===== config.mk =====
export PLATFORM = ihp-sg13g2
export DESIGN_NAME = multicycle_control_flat
export DESIGN_NICKNAME = d
export VERILOG_FILES = /design/src/rtl/mips_pkg.sv /design/src/rtl/multicycle_control_if.sv /design/src/rtl/mc_output_decode.sv /design/src/rtl/multicycle_control.sv /design/src/flat_wrapper.sv
export SDC_FILE = /design/constraint.sdc
export NUM_CORES = 1
export LEC_CHECK = 0
export ABC_CLOCK_PERIOD_IN_PS = 3110
export BUFFER_PORTS_ARGS = -buffer_cell sg13g2_buf_2
export CORE_AREA = 20 20 83 86
export CTS_CLUSTER_DIAMETER = 80
export DETAILED_ROUTE_END_ITERATION = 8
export DIE_AREA = 0 0 103 106
export SLEW_MARGIN = 5
export SYNTH_ARGS = -nofsm -noshare
export SYNTH_HDL_FRONTEND = slang
export SYNTH_SLANG_ARGS = --single-unit

===== constraint.sdc =====
create_clock -name clk -period 3.11 [get_ports clk]
set_clock_uncertainty 0.05 [all_clocks]
set_input_delay 0.933 -clock clk [delete_from_list [all_inputs] [get_ports clk]]
set_output_delay 0.933 -clock clk [all_outputs]
set_load 0.005 [all_outputs]

===== src/rtl/mips_pkg.sv =====
// rtl/mips_pkg.sv - opcodes, FSM state encoding and control-field encodings for the multicycle controller.
// MULTICYCLE_JAL_EN adds the JALEX state (code 12).
package mips_pkg;

  localparam logic [5:0] OP_RTYPE = 6'b000000;
  localparam logic [5:0] OP_LW    = 6'b100011;
  localparam logic [5:0] OP_SW    = 6'b101011;
  localparam logic [5:0] OP_BEQ   = 6'b000100;
  localparam logic [5:0] OP_ADDI  = 6'b001000;
  localparam logic [5:0] OP_J     = 6'b000010;
  localparam logic [5:0] OP_JAL   = 6'b000011;

  typedef enum logic [3:0] {
    S_FETCH  = 4'd0,
    S_DECODE = 4'd1,
    S_MEMADR = 4'd2,
    S_MEMRD  = 4'd3,
    S_MEMWB  = 4'd4,
    S_MEMWR  = 4'd5,
    S_RTEX   = 4'd6,
    S_RTWB   = 4'd7,
    S_BEQEX  = 4'd8,
    S_ADDIEX = 4'd9,
    S_ADDIWB = 4'd10,
    S_JEX    = 4'd11
`ifdef MULTICYCLE_JAL_EN
    ,S_JALEX = 4'd12
`endif
  } state_t;

  localparam logic [1:0] ALUOP_ADD   = 2'b00;
  localparam logic [1:0] ALUOP_SUB   = 2'b01;
  localparam logic [1:0] ALUOP_FUNCT = 2'b10;

  localparam logic [1:0] PCSRC_ALU    = 2'b00;
  localparam logic [1:0] PCSRC_ALUOUT = 2'b01;
  localparam logic [1:0] PCSRC_JUMP   = 2'b10;

  localparam logic [1:0] ALUSRCB_REG    = 2'b00;
  localparam logic [1:0] ALUSRCB_FOUR   = 2'b01;
  localparam logic [1:0] ALUSRCB_IMM    = 2'b10;
  localparam logic [1:0] ALUSRCB_BRANCH = 2'b11;

  localparam logic [1:0] REGDST_RT = 2'b00;
  localparam logic [1:0] REGDST_RD = 2'b01;
  localparam logic [1:0] REGDST_RA = 2'b10;

  localparam logic [1:0] MEMTOREG_ALU = 2'b00;
  localparam logic [1:0] MEMTOREG_MEM = 2'b01;
  localparam logic [1:0] MEMTOREG_PC  = 2'b10;

  typedef struct packed {
    logic       PCWrite;
    logic       PCWriteCond;
    logic       IorD;
    logic       MemRead;
    logic       MemWrite;
    logic       IRWrite;
    logic       ALUSrcA;
    logic       RegWrite;
    logic [1:0] RegDst;
    logic [1:0] MemtoReg;
    logic [1:0] ALUSrcB;
    logic [1:0] ALUOp;
    logic [1:0] PCSource;
    logic       illegal;
    logic       retire;
  } ctrl_t;

endpackage


===== src/rtl/multicycle_control_if.sv =====
// rtl/multicycle_control_if.sv - opcode/memory-ready inputs and datapath control outputs of the multicycle controller.
interface multicycle_control_if;

  logic [5:0] Opcode;
  logic       mem_ready;

  logic       PCWrite;
  logic       PCWriteCond;
  logic       IorD;
  logic       MemRead;
  logic       MemWrite;
  logic       IRWrite;
  logic       ALUSrcA;
  logic       RegWrite;
  logic [1:0] RegDst;
  logic [1:0] MemtoReg;
  logic [1:0] ALUSrcB;
  logic [1:0] ALUOp;
  logic [1:0] PCSource;
  logic       illegal;
  logic       retire;

  modport master (
    output Opcode, mem_ready,
    input  PCWrite, PCWriteCond, IorD, MemRead, MemWrite, IRWrite, ALUSrcA, RegWrite,
    input  RegDst, MemtoReg, ALUSrcB, ALUOp, PCSource, illegal, retire
  );

  modport slave (
    input  Opcode, mem_ready,
    output PCWrite, PCWriteCond, IorD, MemRead, MemWrite, IRWrite, ALUSrcA, RegWrite,
    output RegDst, MemtoReg, ALUSrcB, ALUOp, PCSource, illegal, retire
  );

endinterface


===== src/rtl/mc_output_decode.sv =====
// rtl/mc_output_decode.sv - maps FSM state and mem_ready to the control word; reset forces every output low.
// MULTICYCLE_JAL_EN enables the JALEX decode.
module mc_output_decode
  import mips_pkg::*;
(
  input  logic   i_reset,
  input  state_t i_state,
  input  logic   i_mem_ready,
  input  logic   i_illegal_op,
  output ctrl_t  o_ctrl
);

  always_comb begin
    o_ctrl = '0;
    if (!i_reset) begin
      case (i_state)
        S_FETCH: begin
          o_ctrl.MemRead = 1'b1;
          o_ctrl.ALUSrcB = ALUSRCB_FOUR;
          o_ctrl.IRWrite = i_mem_ready;
          o_ctrl.PCWrite = i_mem_ready;
        end
        S_DECODE: begin
          o_ctrl.ALUSrcB = ALUSRCB_BRANCH;
          o_ctrl.illegal = i_illegal_op;
        end
        S_MEMADR: begin
          o_ctrl.ALUSrcA = 1'b1;
          o_ctrl.ALUSrcB = ALUSRCB_IMM;
        end
        S_MEMRD: begin
          o_ctrl.IorD    = 1'b1;
          o_ctrl.MemRead = 1'b1;
        end
        S_MEMWB: begin
          o_ctrl.MemtoReg = MEMTOREG_MEM;
          o_ctrl.RegWrite = 1'b1;
          o_ctrl.retire   = 1'b1;
        end
        S_MEMWR: begin
          o_ctrl.IorD     = 1'b1;
          o_ctrl.MemWrite = 1'b1;
          o_ctrl.retire   = i_mem_ready;
        end
        S_RTEX: begin
          o_ctrl.ALUSrcA = 1'b1;
          o_ctrl.ALUOp   = ALUOP_FUNCT;
        end
        S_RTWB: begin
          o_ctrl.RegDst   = REGDST_RD;
          o_ctrl.RegWrite = 1'b1;
          o_ctrl.retire   = 1'b1;
        end
        S_BEQEX: begin
          o_ctrl.ALUSrcA     = 1'b1;
          o_ctrl.ALUOp       = ALUOP_SUB;
          o_ctrl.PCWriteCond = 1'b1;
          o_ctrl.PCSource    = PCSRC_ALUOUT;
          o_ctrl.retire      = 1'b1;
        end
        S_ADDIEX: begin
          o_ctrl.ALUSrcA = 1'b1;
          o_ctrl.ALUSrcB = ALUSRCB_IMM;
        end
        S_ADDIWB: begin
          o_ctrl.RegWrite = 1'b1;
          o_ctrl.retire   = 1'b1;
        end
        S_JEX: begin
          o_ctrl.PCWrite  = 1'b1;
          o_ctrl.PCSource = PCSRC_JUMP;
          o_ctrl.retire   = 1'b1;
        end
`ifdef MULTICYCLE_JAL_EN
        S_JALEX: begin
          o_ctrl.PCWrite  = 1'b1;
          o_ctrl.PCSource = PCSRC_JUMP;
          o_ctrl.RegDst   = REGDST_RA;
          o_ctrl.MemtoReg = MEMTOREG_PC;
          o_ctrl.RegWrite = 1'b1;
          o_ctrl.retire   = 1'b1;
        end
`endif
        default: o_ctrl = '0;
      endcase
    end
  end

endmodule


===== src/rtl/multicycle_control.sv =====
// rtl/multicycle_control.sv - multicycle MIPS control FSM: state register and next-state logic.
// MULTICYCLE_JAL_EN makes opcode 000011 (jal) legal via JALEX.
module multicycle_control
  import mips_pkg::*;
(
  input  logic                 clk,
  input  logic                 reset,
  multicycle_control_if.slave  bus
);

  state_t r_state;
  state_t w_next;
  logic   w_illegal_op;
  ctrl_t  w_ctrl;

  always_ff @(posedge clk) begin
    if (reset) r_state <= S_FETCH;
    else       r_state <= w_next;
  end

  always_comb begin
    w_next       = S_FETCH;
    w_illegal_op = 1'b0;
    case (r_state)
      S_FETCH:  w_next = bus.mem_ready ? S_DECODE : S_FETCH;
      S_DECODE: begin
        case (bus.Opcode)
          OP_RTYPE:     w_next = S_RTEX;
          OP_LW, OP_SW: w_next = S_MEMADR;
          OP_BEQ:       w_next = S_BEQEX;
          OP_ADDI:      w_next = S_ADDIEX;
          OP_J:         w_next = S_JEX;
`ifdef MULTICYCLE_JAL_EN
          OP_JAL:       w_next = S_JALEX;
`endif
          default: begin
            w_next       = S_FETCH;
            w_illegal_op = 1'b1;
          end
        endcase
      end
      // Only lw and sw reach MEMADR, so anything that is not lw is treated as sw.
      S_MEMADR: w_next = (bus.Opcode == OP_LW) ? S_MEMRD : S_MEMWR;
      S_MEMRD:  w_next = bus.mem_ready ? S_MEMWB : S_MEMRD;
      S_MEMWR:  w_next = bus.mem_ready ? S_FETCH : S_MEMWR;
      S_RTEX:   w_next = S_RTWB;
      S_ADDIEX: w_next = S_ADDIWB;
      default:  w_next = S_FETCH;
    endcase
  end

  mc_output_decode u_output_decode (
    .i_reset      (reset),
    .i_state      (r_state),
    .i_mem_ready  (bus.mem_ready),
    .i_illegal_op (w_illegal_op),
    .o_ctrl       (w_ctrl)
  );

  assign bus.PCWrite     = w_ctrl.PCWrite;
  assign bus.PCWriteCond = w_ctrl.PCWriteCond;
  assign bus.IorD        = w_ctrl.IorD;
  assign bus.MemRead     = w_ctrl.MemRead;
  assign bus.MemWrite    = w_ctrl.MemWrite;
  assign bus.IRWrite     = w_ctrl.IRWrite;
  assign bus.ALUSrcA     = w_ctrl.ALUSrcA;
  assign bus.RegWrite    = w_ctrl.RegWrite;
  assign bus.RegDst      = w_ctrl.RegDst;
  assign bus.MemtoReg    = w_ctrl.MemtoReg;
  assign bus.ALUSrcB     = w_ctrl.ALUSrcB;
  assign bus.ALUOp       = w_ctrl.ALUOp;
  assign bus.PCSource    = w_ctrl.PCSource;
  assign bus.illegal     = w_ctrl.illegal;
  assign bus.retire      = w_ctrl.retire;

endmodule


===== src/flat_wrapper.sv =====
// flat-port wrapper written by rule: the top's interface ports become plain ports
module multicycle_control_flat import mips_pkg::*;
  (clk, reset, bus_Opcode, bus_mem_ready, bus_PCWrite, bus_PCWriteCond, bus_IorD, bus_MemRead, bus_MemWrite, bus_IRWrite, bus_ALUSrcA, bus_RegWrite, bus_RegDst, bus_MemtoReg, bus_ALUSrcB, bus_ALUOp, bus_PCSource, bus_illegal, bus_retire);
  multicycle_control_if bus_i ();
  input  logic clk;
  input  logic reset;
  input wire logic [$bits(bus_i.Opcode)-1:0] bus_Opcode;
  input wire logic [$bits(bus_i.mem_ready)-1:0] bus_mem_ready;
  output wire logic [$bits(bus_i.PCWrite)-1:0] bus_PCWrite;
  output wire logic [$bits(bus_i.PCWriteCond)-1:0] bus_PCWriteCond;
  output wire logic [$bits(bus_i.IorD)-1:0] bus_IorD;
  output wire logic [$bits(bus_i.MemRead)-1:0] bus_MemRead;
  output wire logic [$bits(bus_i.MemWrite)-1:0] bus_MemWrite;
  output wire logic [$bits(bus_i.IRWrite)-1:0] bus_IRWrite;
  output wire logic [$bits(bus_i.ALUSrcA)-1:0] bus_ALUSrcA;
  output wire logic [$bits(bus_i.RegWrite)-1:0] bus_RegWrite;
  output wire logic [$bits(bus_i.RegDst)-1:0] bus_RegDst;
  output wire logic [$bits(bus_i.MemtoReg)-1:0] bus_MemtoReg;
  output wire logic [$bits(bus_i.ALUSrcB)-1:0] bus_ALUSrcB;
  output wire logic [$bits(bus_i.ALUOp)-1:0] bus_ALUOp;
  output wire logic [$bits(bus_i.PCSource)-1:0] bus_PCSource;
  output wire logic [$bits(bus_i.illegal)-1:0] bus_illegal;
  output wire logic [$bits(bus_i.retire)-1:0] bus_retire;
  assign bus_i.Opcode = bus_Opcode;
  assign bus_i.mem_ready = bus_mem_ready;
  assign bus_PCWrite = bus_i.PCWrite;
  assign bus_PCWriteCond = bus_i.PCWriteCond;
  assign bus_IorD = bus_i.IorD;
  assign bus_MemRead = bus_i.MemRead;
  assign bus_MemWrite = bus_i.MemWrite;
  assign bus_IRWrite = bus_i.IRWrite;
  assign bus_ALUSrcA = bus_i.ALUSrcA;
  assign bus_RegWrite = bus_i.RegWrite;
  assign bus_RegDst = bus_i.RegDst;
  assign bus_MemtoReg = bus_i.MemtoReg;
  assign bus_ALUSrcB = bus_i.ALUSrcB;
  assign bus_ALUOp = bus_i.ALUOp;
  assign bus_PCSource = bus_i.PCSource;
  assign bus_illegal = bus_i.illegal;
  assign bus_retire = bus_i.retire;
  multicycle_control u_core (.clk(clk), .reset(reset), .bus(bus_i));
endmodule

===== ihp-sg13g2_excerpts/config.mk =====
# From ihp-sg13g2/config.mk (excerpt)
# A value set with ?= is a default, which the design's own settings replace.
export DONT_USE_CELLS += \
sg13g2_lgcp_1 \
sg13g2_sighold \
sg13g2_slgcp_1 \
sg13g2_dfrbp_2
export IO_PLACER_V ?= Metal2
export IO_PLACER_H ?= Metal3
export MIN_ROUTING_LAYER    ?= Metal2
export MAX_ROUTING_LAYER    ?= Metal5

===== ihp-sg13g2_excerpts/tech.lef =====
# From ihp-sg13g2/lef/sg13g2_tech.lef (excerpt)
LAYER Metal2
  TYPE ROUTING ;
  DIRECTION VERTICAL ;
  PITCH 0.48 ;
  WIDTH 0.20 ;
END Metal2
LAYER Metal3
  TYPE ROUTING ;
  DIRECTION HORIZONTAL ;
  PITCH 0.42 ;
  WIDTH 0.20 ;
END Metal3
LAYER Metal4
  TYPE ROUTING ;
  DIRECTION VERTICAL ;
  PITCH 0.48 ;
  WIDTH 0.20 ;
END Metal4
LAYER Metal5
  TYPE ROUTING ;
  DIRECTION HORIZONTAL ;
  PITCH 0.42 ;
  WIDTH 0.20 ;
END Metal5
# From ihp-sg13g2/lef/sg13g2_stdcell.lef (excerpt)
SITE CoreSite
  CLASS CORE ;
  SIZE 0.48 BY 3.78 ;
END CoreSite

===== ihp-sg13g2_excerpts/setRC.tcl =====
# From ihp-sg13g2/setRC.tcl (excerpt)
# Resistance in kohm and capacitance in pF, per um of wire. Final timing uses extracted values instead.
set_layer_rc -layer Metal2 -resistance 2.53519E-03 -capacitance 1.69121E-04
set_layer_rc -layer Metal3 -resistance 1.54329E-03 -capacitance 1.82832E-04
set_layer_rc -layer Metal4 -resistance 6.31424E-04 -capacitance 1.66454E-04
set_layer_rc -layer Metal5 -resistance 6.84051E-04 -capacitance 8.57431E-05
set_wire_rc -signal -resistance 2.07259E-03 -capacitance 1.73072E-04
set_wire_rc -clock -resistance 2.48603E-03 -capacitance 1.44812E-04

===== ihp-sg13g2_excerpts/cells.lib =====
/* Excerpt of the cell library that the flow read, with its values unchanged. Cells: for some kinds
   of gate, the type with the most instances after synthesis of the first run. Some cells of the
   worst setup path after synthesis of the first run are included. Some of that path's arcs have
   their delay table, with only the index points near the path's slews and loads. The other tables
   are samples, cut to their first index points. Everything else is left out. */
/* ihp-sg13g2/lib/sg13g2_stdcell_typ_1p20V_25C.lib */
library (sg13g2_stdcell_typ_1p20V_25C) {
  delay_model : table_lookup;
  capacitive_load_unit (1,pf);
  leakage_power_unit : "1pW";
  time_unit : "1ns";
  voltage_unit : "1V";
  nom_temperature : 25;
  nom_voltage : 1.2;
  operating_conditions (sg13g2_stdcell_typ_1p20V_25C) {
    process : 1;
    temperature : 25;
    voltage : 1.2;
  }
  power_lut_template (POWER_7x7ds1) {
    variable_1 : input_transition_time;
    variable_2 : total_output_net_capacitance;
  }
  lu_table_template (TIMING_DELAY_7x7ds1) {
    variable_1 : input_net_transition;
    variable_2 : total_output_net_capacitance;
  }
  cell (sg13g2_a21oi_1) {
    area : 9.072;
    cell_leakage_power : 114.477;
    pin (Y) {
      direction : "output";
      function : "!((A1*A2)+B1)";
      max_capacitance : 0.3;
      internal_power () {
        related_pin : "B1";
        rise_power (POWER_7x7ds1) {
          index_1 ("0.0186, 0.0966");
          index_2 ("0.001, 0.0234, 0.039");
          values ( \
            "0.00220478, 0.00264468, 0.0026041", \
            "0.00214634, 0.00240001, 0.00244723" \
          );
        }
      }
    }
    pin (A1) {
      direction : "input";
      capacitance : 0.00301392;
      rise_capacitance : 0.00298592;
      fall_capacitance : 0.00304192;
    }
    pin (A2) {
      direction : "input";
      capacitance : 0.00304949;
      rise_capacitance : 0.00309582;
      fall_capacitance : 0.00300316;
    }
    pin (B1) {
      direction : "input";
      capacitance : 0.00287829;
      rise_capacitance : 0.0029488;
      fall_capacitance : 0.00280779;
    }
  }
  cell (sg13g2_buf_1) {
    area : 7.2576;
    pin (X) {
      direction : "output";
      function : "A";
      max_capacitance : 0.3;
      timing () {
        related_pin : "A";
        timing_sense : positive_unate;
        timing_type : combinational;
        cell_fall (TIMING_DELAY_7x7ds1) {
          index_1 ("0.0186, 0.0966");
          index_2 ("0.001, 0.0234");
          values ( \
            "0.0526983, 0.107891", \
            "0.0854813, 0.142136" \
          );
        }
      }
    }
    pin (A) {
      direction : "input";
      capacitance : 0.00226339;
      rise_capacitance : 0.00229273;
      fall_capacitance : 0.00223405;
    }
  }
  cell (sg13g2_nor3_1) {
    area : 9.072;
    cell_leakage_power : 95.0841;
    pin (Y) {
      direction : "output";
      function : "!(A+B+C)";
      max_capacitance : 0.3;
    }
    pin (A) {
      direction : "input";
      capacitance : 0.00301098;
      rise_capacitance : 0.00297013;
      fall_capacitance : 0.00305182;
    }
    pin (B) {
      direction : "input";
      capacitance : 0.00302226;
      rise_capacitance : 0.00301265;
      fall_capacitance : 0.00303188;
    }
    pin (C) {
      direction : "input";
      capacitance : 0.00289876;
      rise_capacitance : 0.00297618;
      fall_capacitance : 0.00282134;
    }
  }
  cell (sg13g2_nor4_1) {
    area : 10.8864;
    pin (Y) {
      direction : "output";
      function : "!(A+B+C+D)";
      max_capacitance : 0.3;
      timing () {
        related_pin : "C";
        timing_sense : negative_unate;
        timing_type : combinational;
        cell_rise (TIMING_DELAY_7x7ds1) {
          index_1 ("0.0186, 0.0966");
          index_2 ("0.001, 0.0234");
          values ( \
            "0.0976314, 0.364548", \
            "0.121566, 0.390387" \
          );
        }
      }
    }
    pin (A) {
      direction : "input";
      capacitance : 0.00298675;
      rise_capacitance : 0.0029524;
      fall_capacitance : 0.00302109;
    }
    pin (B) {
      direction : "input";
      capacitance : 0.003003;
      rise_capacitance : 0.00299387;
      fall_capacitance : 0.00301212;
    }
    pin (C) {
      direction : "input";
      capacitance : 0.00297233;
      rise_capacitance : 0.00298617;
      fall_capacitance : 0.00295848;
    }
    pin (D) {
      direction : "input";
      capacitance : 0.00283259;
      rise_capacitance : 0.00292446;
      fall_capacitance : 0.00274073;
    }
  }
  cell (sg13g2_o21ai_1) {
    area : 9.072;
    cell_leakage_power : 126.64;
    pin (Y) {
      direction : "output";
      function : "!((A1+A2)*B1)";
      max_capacitance : 0.3;
    }
    pin (A1) {
      direction : "input";
      capacitance : 0.00337155;
      rise_capacitance : 0.00346418;
      fall_capacitance : 0.00327892;
    }
    pin (A2) {
      direction : "input";
      capacitance : 0.0033406;
      rise_capacitance : 0.00352754;
      fall_capacitance : 0.00315366;
    }
    pin (B1) {
      direction : "input";
      capacitance : 0.00320963;
      rise_capacitance : 0.00329962;
      fall_capacitance : 0.00311964;
    }
  }
  cell (sg13g2_or2_1) {
    area : 9.072;
    pin (X) {
      direction : "output";
      function : "(A+B)";
      max_capacitance : 0.3;
      timing () {
        related_pin : "A";
        timing_sense : positive_unate;
        timing_type : combinational;
        cell_rise (TIMING_DELAY_7x7ds1) {
          index_1 ("0.174, 0.3294");
          index_2 ("0.001, 0.0234");
          values ( \
            "0.117497, 0.184864", \
            "0.152188, 0.221451" \
          );
        }
        cell_fall (TIMING_DELAY_7x7ds1) {
          index_1 ("0.0186, 0.0966");
          index_2 ("0.001, 0.0234, 0.039");
          values ( \
            "0.0927283, 0.157376, 0.193404", \
            "0.122088, 0.187558, 0.223618" \
          );
        }
      }
    }
    pin (A) {
      direction : "input";
      capacitance : 0.00246875;
      rise_capacitance : 0.0024593;
      fall_capacitance : 0.00247819;
    }
    pin (B) {
      direction : "input";
      capacitance : 0.00229712;
      rise_capacitance : 0.00234896;
      fall_capacitance : 0.00224527;
    }
  }
}

; ---- Yosys cells after proc, flatten, opt, wreduce, memory -nomap -nowiden
; Cells that the tools add are included.
[word_totals]
reg_bits = 4
out_inout_bits = 20
word_cells = 50
[op_classes]
n_eq_ne = 16
mux = 23
reduce_logical = 10
[op_table]
columns = cell, count
row1 = one-hot mux 4 bit (7 select lines), 1
row2 = 2-to-1 mux 20 bit, 1
row3 = one-hot mux 4 bit (5 select lines), 1
row4 = "equality test 4 x 3 -> 1 bit, second input constant", 4
row5 = "equality test 4 bit, second input constant", 4
row6 = "equality test 6 bit, second input constant", 2
row7 = 2-to-1 mux 1 bit, 12
row8 = 2-to-1 mux 3 bit, 3
row9 = "equality test 4 x 2 -> 1 bit, second input constant", 2
row10 = one-hot mux 2 bit (2 select lines), 2
row11 = OR reduction 2 bit, 4
row12 = "equality test 6 x 2 -> 1 bit, second input constant", 1
row13 = "equality test 6 x 3 -> 1 bit, second input constant", 1
row14 = "equality test 6 x 4 -> 1 bit, second input constant", 1
row15 = logical NOT 6 bit, 1
row16 = one-hot mux 2 bit (3 select lines), 1
row17 = OR reduction 6 bit, 1
row18 = OR reduction 5 bit, 1
row19 = "equality test 4 x 1 -> 1 bit, second input constant", 1
row20 = logical NOT 4 bit, 1
row21 = one-hot mux 1 bit (2 select lines), 2
row22 = OR reduction 4 bit, 1
row23 = OR reduction 3 bit, 1

; ---- Logic depth before layout (Yosys ltp)
; Gate-level depths: netlist of the first run.
[depth]
depth_word = 5
ltp_mapped = 5

; ---- Hierarchy
; A second synthesis of the first run with hierarchy kept.
[unflattened]
hier_cells = 101
hier_area_um2 = 1213.8
[modules_own_cells]
columns = module, n_inst, cells_per_inst, area_each_um2, seq_area_each_um2
row1 = multicycle_control, 1, 55, 722.1, 196.0
row2 = mc_output_decode, 1, 46, 491.7, 0.0

; ---- Worst setup path after synthesis of the first run
; OpenSTA, ideal clock, no wires.
[synth_timing]
path_type = input to output
startpoint = in reset
endpoint = out bus_PCWrite
arrival_ns = 1.451
required_ns = 2.127
path_slack_ns = 0.676
cell_stages = 4
path_buffers = 1
cell_sequence = or2_1 > buf_1 > nor4_1 > or2_1
[synth_via]
elab_chain_len = 1
[synth_rtl]
columns = element, line
row1 = from (decl), flat_wrapper.sv:6  ; input logic reset;
row2 = 2-to-1 mux 20 bit, mc_output_decode.sv:15  ; if (!i_reset) begin
row3 = to (decl), flat_wrapper.sv:9  ; output wire logic [$bits(bus_i.PCWrite)-1:0] bus_PCWrite;
; No other way between the ends.

; ---- Final worst setup path of the first run
; Same ends and word-level chain as after synthesis.

; ---- Use of the excerpt's cells after synthesis of the first run
[synth_cells_by_type]
columns = lib_cell, count, total_area_um2
row1 = a21oi_1, 11, 99.8
row2 = o21ai_1, 9, 81.6
row3 = nor3_1, 8, 72.6
row4 = buf_1, 7, 50.8
row5 = nor4_1, 5, 54.4
row6 = or2_1, 5, 45.4
row7 = types not in the excerpt (22), 55, 700.2
row8 = total, 100, 1104.8

; ---- Cell delays on the worst setup path before layout of the first run
; OpenSTA, ideal clock, no wires.
[synth_launch]
path_type = input to output
port_arrival_ns = 0.9330
[synth_arcs]
columns = lib_cell, arc, edges, input_transition_ns, fanout, output_load_pF, arc_delay_ns, t_out_ns
row1 = or2_1, A -> X, fall -> fall, 0.0000, 1, 0.0022, 0.0893, 1.0223
row2 = buf_1, A -> X, fall -> fall, 0.0266, 7, 0.0208, 0.1049, 1.1272
row3 = nor4_1, C -> Y, fall -> rise, 0.0722, 2, 0.0075, 0.1914, 1.3186
row4 = or2_1, A -> X, rise -> rise, 0.1881, 1, 0.0050, 0.1327, 1.4513
[synth_path_end]
arrival_ns = 1.4513
required_ns = 2.1270
path_slack_ns = 0.6757

==> results.md, run 1 <==
* Run status: finished, final reports clean
* Global route total overflow at 0
* Cell count after synthesis at 100
* Initial core utilization at 0.293
* Total setup buffers inserted after CTS at 0
* Routability congestion estimate from global placement at 0.544
* Dominant cells by area after synthesis: sg13g2_dfrbpq_1 (18%), sg13g2_a21oi_1 (9.0%), sg13g2_o21ai_1 (7.4%)
* DRC violation total after the first TritonRoute iteration at 48
* Register-to-register path setup slack at 1.81 ns
* Worst hold path depth at 2
* Total leakage power at 152 nW
* Worst-path clk slew at 0.03 ns
* Input/output buffers at 26
* Multi-input gate area in the final layout at 766 µm²
* Net count of the finished layout at 140
* Count of final max-slew check failures at 0
* Amount of wire on Metal3 after detailed routing at 1.40 mm
* Number of max-fanout violations in the final report at 0
* Data required time at the worst endpoint at 2.13 ns
* Transition at the pin with the smallest max-transition slack at 0.208 ns
* Antenna diode instance count at 0
* #FFs+latches synth at 4
* Netlist cell types at 28
* HPWL after DPL at 2.50 mm
* Total area of sequential cells at 196 µm²
* Total routing resource utilization after global routing at 0.0376
* Most used cells in the layout excluding fill and tap cells: sg13g2_buf_2 (29), sg13g2_a21oi_1 (11), sg13g2_o21ai_1 (9)
* Die X-Extent at 103 µm
* Terminus of the critical flop-to-flop path: u_core.r_state[0]
* Shortest period the worst path allows at 2.60 ns
* Crit path launch type: primary input
* Simple-gate portion of the synthesized area at 0.386
* Largest register FFs at 4
* Share of synthesized area spent on multiplexers at 0.0164
* Relative slew margins at 0.917
* Share of layout cells above drive strength 1 at 0.240
* MaxCap Viol Count at 0
* Portion of the post-synthesis area used by sequential elements at 0.177
* CTS buffer count at 3
* IR drop worst, VDD at 0.000541 V
* Vertical die dimension at 106 µm
* Number of clock sinks at 4
* Power consumption at 0.134 mW
* Setup crit end kind: primary output
* Full die area at 0.0109 mm²
* Register containing the most flip-flops in the final layout: u_core.r_state
* Metal2 Wirelength at 1.53 mm
* H-tree level count at 1
* # DRC at 0
* Total Metal4 wirelength after detailed routing at 24 µm
* Largest registers: u_core.r_state: 4 flops
* Utilization after layout at 0.357
* Length in cells of the worst reg-to-reg path at 6
* First-pass GRT wire length at 4.61 mm
* Setup repair after global routing missed its margin: no
* Most common library cell in the layout ignoring fill and taps: sg13g2_buf_2
* Final setup violation count at 0
* Critical path peak fanout at 7
* Highest attainable clock frequency at 385 MHz
* Number of endpoints with negative hold slack in the final report at 0
* Main combinational cell family by area after synthesis: simple AND/OR/NAND/NOR gates
* Area of the placeable core at 0.00377 mm²
* Launch instance of the worst min-delay path: u_core.r_state[1]
* Class of the most critical setup path: primary input to primary output
* Number of vias in the routed layout at 765
* Class of the most critical hold timing path: flop to flop
* Number of global-route vias before repair at 777
* Mapped Area at 0.00110 mm²
* Power Dens Cells at 99.4 mW/mm²
* Arr. time, crit path at 1.62 ns
* Count of synthesis-stage warnings from yosys at 1
* DRT Wirelength at 2.96 mm
* Pin count of the biggest net entering global routing at 9
* Ratio of routed vias to standard cells at 5.93
* Clock insertion delay at the later pin of the skew report at 0.14 ns
* End point of the worst hold path: u_core.r_state[0]
* Setup slack at placement at 0.527 ns
* Maximum number of buffers from clock root to sink at 2
* Detail-routed net length per standard cell at 22.9 µm
* Row count at 16
* Number of antenna violations at the first check in global routing at 0
* Fill cell instance count of the final layout at 277
* DRT antenna net count at 0
* Complex-gate fraction of the synthesized area at 0.251
* CTS Hold Bufs at 0
* Startpoint of the most critical register-to-register path: u_core.r_state[1]
* Post-synth top area cell: sg13g2_dfrbpq_1
* Avg Cell Area, Syn at 11.0 µm²
* TritonCTS clock tree: built
* Setup_tns at 0 ns
* Xor/xnor share of the synthesized area at 0.0394
* Post-cts repair resize count at 0
* Clock tree root driver cell: sg13g2_buf_2
* Final critical-path share of the clock period at 0.836
* Setup ws final at 0.511 ns
* Tapcell count at 0
* Synth-to-layout area growth at 21.8%
* First-pass iteration count of the detailed router at 4
* Boundary Pins at 29
* Area share of the largest cell type after synthesis at 0.177
-- area by class of cell --
class | instances | share of cell area
tie cells | 6 | 0.0323
inverters | 5 | 0.0202
clock buffers | 3 | 0.0202
multi-input cells | 78 | 0.569
flip-flops and latches | 4 | 0.146
repair buffers | 33 | 0.213
-- power breakdown --
part           total (mW)  internal, mW  switching, mW
sequential         0.0721        0.0708        0.00131
clock              0.0327        0.0188         0.0138
combinational      0.0290        0.0123         0.0167
total               0.134         0.102         0.0318
-- worst max-delay path by stage --
stage	from	end	slack, ns	cells after the start
floorplan	reset	bus_PCWrite	0.68	4
global placement	reset	bus_PCWrite	0.57	5
detailed placement	reset	bus_PCWrite	0.53	5
CTS	reset	bus_PCWrite	0.52	5
global route	reset	bus_PCWrite	0.48	5
finish	reset	bus_PCWrite	0.51	5
-- per-stage QoR --
step / instances / area, µm² / hold WS (ns)
floorplan: 104 / 1130 / 0.266
global placement: 126 / 1320 / 0.315
detailed placement: 126 / 1320 / 0.318
CTS: 129 / 1350 / 0.325
global route: 129 / 1350 / 0.355
finish: 129 / 1350 / 0.329
-- critical path, stage by stage --
cell           delay [ns]
sg13g2_buf_2         0.08
sg13g2_or2_1         0.18
sg13g2_nor4_1        0.21
sg13g2_or2_1         0.13
sg13g2_buf_2         0.08
-- cell families (layout without fill, tap and decap cells) --
kind of cell / Yosys count / count (layout)
flops: 4 / 4
buf+inv: 16 / 41
simple gates: 46 / 46
mux: 1 / 1
xor+xnor: 3 / 3
compound gates: 28 / 28
other cells: 2 / 6
-- routing by layer --
layer	vias to the layer above	part of all wire	global-route usage
Metal5	-	0	0
Metal4	0	0.0081	0
Metal3	8	0.47	0.0619
Metal2	355	0.52	0.0929
Metal1	402	-	-
-- Yosys cell counts (all sizes together) --
master,number
nor4,5
a21o,3
nor2b,5
a22oi,4
xnor2,2
or4,1
or2,5
tielo,1
nand2,4
nand3,4
o21ai,9
a21oi,12
buf,11
and3,1
or3,1
nor3,8
inv,5
xor2,1
tiehi,1
dfrbpq,4
and2,1
mux2,1
nand2b,5
nor2,6
Note: power is estimated with default switching activity, not from simulation.
==> inputs of run 2 (changes only) <==
- ABC_CLOCK_PERIOD_IN_PS: 3110 -> 2300
- clock period: 3.11 -> 2.3 ns (I/O delays scaled with it)
==> run 2 against run 1 <==
Effect of this change:
- first-iteration DRC count unchanged
- total power rose by 34%
- clock-buffer cell count stayed put
- clock power increased by 30%
- sequential cell count did not move
- die area unchanged
==> results.md, run 2 (synthesis results as in run 1) <==
* Power Dens Cells at 133 mW/mm²
* Final setup violation count at 0
* DRC violation total after the first TritonRoute iteration at 48
* Most common library cell in the layout ignoring fill and taps: sg13g2_buf_2
* Clock tree root driver cell: sg13g2_buf_2
* Largest delay share family, worst path: simple AND/OR/NAND/NOR gates
* Input/output buffers at 26
* Count of final max-slew check failures at 0
* Largest registers: u_core.r_state: 4 flops
* MaxCap Viol Count at 0
* Run status: finished, final reports clean
* Synth-to-layout area growth at 21.8%
* Number of clock sinks at 4
* DRT Wirelength at 2.98 mm
* Cells along the critical path: buf_2, or2_1, nor4_1, or2_1, buf_2
* Share of layout cells above drive strength 1 at 0.240
* Number of antenna violations at the first check in global routing at 0
* Peak per-stage delay on the critical path at 0.20 ns
* Setup crit end kind: primary output
* Tapcell count at 0
* Critical path peak fanout at 7
* Clock insertion delay at the later pin of the skew report at 0.14 ns
* Total Metal4 wirelength after detailed routing at 40 µm
* Net count of the finished layout at 140
* Most used cells in the layout excluding fill and tap cells: sg13g2_buf_2 (29), sg13g2_a21oi_1 (11), sg13g2_o21ai_1 (9)
* Row count at 16
* Global route total overflow at 0
* Largest register FFs at 4
* Ratio of routed vias to standard cells at 5.93
* Routability congestion estimate from global placement at 0.546
* Arr. time, crit path at 1.34 ns
* CTS buffer count at 3
* First-pass GRT wire length at 4.82 mm
* Total setup buffers inserted after CTS at 0
* Amount of wire on Metal3 after detailed routing at 1.45 mm
* Die X-Extent at 103 µm
* Pin count of the biggest net entering global routing at 9
* Power consumption at 0.179 mW
* Initial core utilization at 0.293
* Worst Hold Margin at 0.344 ns
* Shortest period the worst path allows at 2.08 ns
* Crit path launch type: primary input
* Metal2 Wirelength at 1.48 mm
* TritonCTS clock tree: built
* Setup_tns at 0 ns
* IR drop worst, VDD at 0.000721 V
* Total routing resource utilization after global routing at 0.0392
* Class of the most critical hold timing path: flop to flop
* Worst-path clk slew at 0.03 ns
* Highest attainable clock frequency at 481 MHz
* Buffering stage count on the worst path with inverters included at 2
* Maximum number of buffers from clock root to sink at 2
* Cell with the largest stage delay on the worst path: sg13g2_nor4_1
* Boundary Pins at 29
* # DRC at 0
* Number of endpoints with negative hold slack in the final report at 0
* HPWL after DPL at 2.53 mm
* Relative slew margins at 0.916
* First-pass iteration count of the detailed router at 4
* Final critical-path share of the clock period at 0.903
* Full die area at 0.0109 mm²
* CTS Hold Bufs at 0
* Number of vias in the routed layout at 765
* H-tree level count at 1
* Data required time at the worst endpoint at 1.56 ns
* Total leakage power at 151 nW
* Register containing the most flip-flops in the final layout: u_core.r_state
* Antenna diode instance count at 0
* Post-cts repair resize count at 0
* Vertical die dimension at 106 µm
* Class of the most critical setup path: primary input to primary output
* Number of max-fanout violations in the final report at 0
* Transition at the pin with the smallest max-transition slack at 0.211 ns
* Setup repair after global routing missed its margin: no
* Area of the placeable core at 0.00377 mm²
* DRT antenna net count at 0
* Number of global-route vias before repair at 799
* Detail-routed net length per standard cell at 23.1 µm
[run 2: cell counts in the layout (fill, tap and decap cells not counted)]
Identical to the previous run, type by type.
[run 2: layout make-up]
class                      count  area, µm²
fill                         278       2430
multi-input combinational     78        766
timing repair buffer          33        287
sequential                     4        196
tie                            6       43.5
clock buffer                   3       27.2
inverter                       5       27.2
[run 2: through the flow]
step	utilization	instances	cell area (µm²)	setup slack, ns
after floorplan	-	104	1130	0.352
after global placement	0.350	126	1320	0.249
after detailed placement	0.350	126	1320	0.227
after CTS	0.357	129	1350	0.226
after global routing	0.357	129	1350	0.146
final	0.357	129	1350	0.222
[run 2: power breakdown]
part	internal (mW)	switching, mW	total, mW
clock network	0.0254	0.0169	0.0424
registers	0.0958	0.00175	0.0975
logic	0.0166	0.0223	0.0390
[run 2: worst paths after layout]
check	from	endpoint	slack [ns]	cells after the start
min	u_core.r_state[1]	u_core.r_state[0]	0.34	2
max reg2reg	u_core.r_state[1]	u_core.r_state[2]	1.14	5
max	reset	bus_PCWrite	0.22	5
min reg2reg	u_core.r_state[1]	u_core.r_state[0]	0.34	2
[run 2: per-layer routing]
metal	vias up	GRT usage	part of all wire
Metal1	402	-	-
Metal2	345	0.0906	0.50
Metal3	18	0.0691	0.49
Metal4	0	0	0.013
Metal5	-	0	0
[run 2: worst reg2reg max path, stage by stage (launching register included)]
cell and delay [ns]:
sg13g2_dfrbpq_1 0.20, sg13g2_buf_1 0.15, sg13g2_nand2b_2 0.20, sg13g2_nor4_1 0.22, sg13g2_a22oi_1 0.12, sg13g2_a21oi_1 0.10
==> inputs of run 3 (changes only) <==
- ABC_CLOCK_PERIOD_IN_PS: 2300 -> 2500
- PLACE_DENSITY: default -> 0.59
- clock period: 2.3 -> 2.5 ns (I/O delays scaled with it)
==> run 3 against run 2 <==
Effect of this change:
- first-iteration DRC count up 77%
- die area unchanged
- sequential cell count unchanged
- clock-buffer cell count unchanged
- worst setup slack better by 0.052 ns
- critical path type unchanged
- highest routed layer unchanged
==> results.md, run 3 (synthesis results as in run 1) <==
* Run status: finished, final reports clean
* Total leakage power at 153 nW
* First-pass iteration count of the detailed router at 4
* Count of final max-slew check failures at 0
* Full die area at 0.0109 mm²
* Arr. time, crit path at 1.43 ns
* Tapcell count at 0
* Pin count of the biggest net entering global routing at 9
* Total setup buffers inserted after CTS at 0
* Vertical die dimension at 106 µm
* Fill cell instance count of the final layout at 268
* Routability congestion estimate from global placement at 0.536
* Non-Filler Cell Area, Final at 0.00135 mm²
* Net count of the finished layout at 141
* Most used cells in the layout excluding fill and tap cells: sg13g2_buf_2 (29), sg13g2_a21oi_1 (11), sg13g2_o21ai_1 (9)
* Total placed instance area at 0.00133 mm²
* Clock insertion delay at the later pin of the skew report at 0.13 ns
* Class of the most critical hold timing path: flop to flop
* First-pass GRT wire length at 4.36 mm
* DRC violation total after the first TritonRoute iteration at 85
* Input/output buffers at 26
* TritonCTS clock tree: built
* H-tree level count at 1
* Die X-Extent at 103 µm
* Antenna diode instance count at 0
* Peak per-stage delay on the critical path at 0.20 ns
* Final critical-path share of the clock period at 0.890
* Shortest period the worst path allows at 2.23 ns
* Largest delay share family, worst path: simple AND/OR/NAND/NOR gates
* HPWL after DPL at 2.33 mm
* Total routing resource utilization after global routing at 0.0355
* Total Metal4 wirelength after detailed routing at 29 µm
* Placed cell count at 127
* Number of clock sinks at 4
* CTS Hold Bufs at 0
* Setup_tns at 0 ns
* Metal2 Wirelength at 1.60 mm
* Register containing the most flip-flops in the final layout: u_core.r_state
* Share of layout cells above drive strength 1 at 0.238
* IR drop worst, VDD at 0.000207 V
* Highest attainable clock frequency at 449 MHz
* Largest register FFs at 4
* Post-cts repair resize count at 0
* Most common library cell in the layout ignoring fill and taps: sg13g2_buf_2
* Number of endpoints with negative hold slack in the final report at 0
* Detail-routed net length per standard cell at 21.2 µm
* Area of the placeable core at 0.00377 mm²
* Worst-path clk slew at 0.03 ns
* Initial core utilization at 0.293
* Largest registers: u_core.r_state: 4 flops
* Register-to-register path setup slack at 1.32 ns
* Critical path peak fanout at 7
* Global route total overflow at 0
* Amount of wire on Metal3 after detailed routing at 1.13 mm
* Synth-to-layout area growth at 22.5%
* Cells along the critical path: buf_2, or2_1, nor4_1, or2_1, buf_2
* Layout Cells excl Fill at 130
* Crit path launch type: primary input
* Cell with the largest stage delay on the worst path: sg13g2_nor4_1
* # DRC at 0
* DRT antenna net count at 0
* Boundary Pins at 29
* Relative slew margins at 0.922
* Setup repair after global routing missed its margin: no
* Final setup violation count at 0
* Utilization after layout at 0.359
* Clock tree root driver cell: sg13g2_buf_2
* Number of global-route vias before repair at 724
* Number of max-fanout violations in the final report at 0
* Setup crit end kind: primary output
* Transition at the pin with the smallest max-transition slack at 0.195 ns
* Power Dens Cells at 120 mW/mm²
* DRT Wirelength at 2.76 mm
* Buffering stage count on the worst path with inverters included at 2
* CTS buffer count at 3
* Number of antenna violations at the first check in global routing at 0
* Ratio of routed vias to standard cells at 5.76
* Class of the most critical setup path: primary input to primary output
* Row count at 16
* MaxCap Viol Count at 0
* Number of vias in the routed layout at 749
* Maximum number of buffers from clock root to sink at 2
* Data required time at the worst endpoint at 1.70 ns
[run 3: cell count changes in the layout (fill, tap and decap cells not counted), sizes merged]
| cell | delta |
|---|---|
| buf | +1 |
[run 3: tightest hold or removal path: stages, from the launching register on]
cell             delay [ns]
sg13g2_dfrbpq_1        0.22
sg13g2_a21oi_1         0.07
sg13g2_nor3_1          0.04
[run 3: final cells by class]
type | count | area, µm² | share of cell area
repair buffers | 34 | 294 | 0.217
clock buffers | 3 | 27.2 | 0.0201
inverters | 5 | 27.2 | 0.0201
flip-flops and latches | 4 | 196 | 0.145
multi-input cells | 78 | 766 | 0.566
tie cells | 6 | 43.5 | 0.0322
[run 3: final timing paths]
check,from,end,depth (start not counted)
hold reg to reg,u_core.r_state[3],u_core.r_state[3],2
setup / recovery,reset,bus_PCWrite,5
hold / removal,u_core.r_state[3],u_core.r_state[3],2
setup reg to reg,u_core.r_state[0],u_core.r_state[0],5
[run 3: power by group]
part | internal (mW) | switching (mW)
logic | 0.0153 | 0.0205
registers | 0.0881 | 0.00121
clock network | 0.0233 | 0.0141
total | 0.127 | 0.0358
[run 3: metal layers]
metal,part of all wire,vias to the layer above,GRT usage
Metal1,-,402,-
Metal2,0.58,338,0.0975
Metal3,0.41,9,0.0517
Metal4,0.011,0,0
Metal5,0,-,0
[run 3: stage by stage]
stage          hold slack, ns  power (mW)  setup slack, ns
2_1_floorplan           0.266       0.111            0.432
3_3_place_gp            0.308       0.126            0.305
3_5_place_dp            0.305       0.126            0.270
4_1_cts                 0.313       0.163            0.270
5_1_grt                 0.358       0.171            0.202
6_report                0.320       0.163            0.274
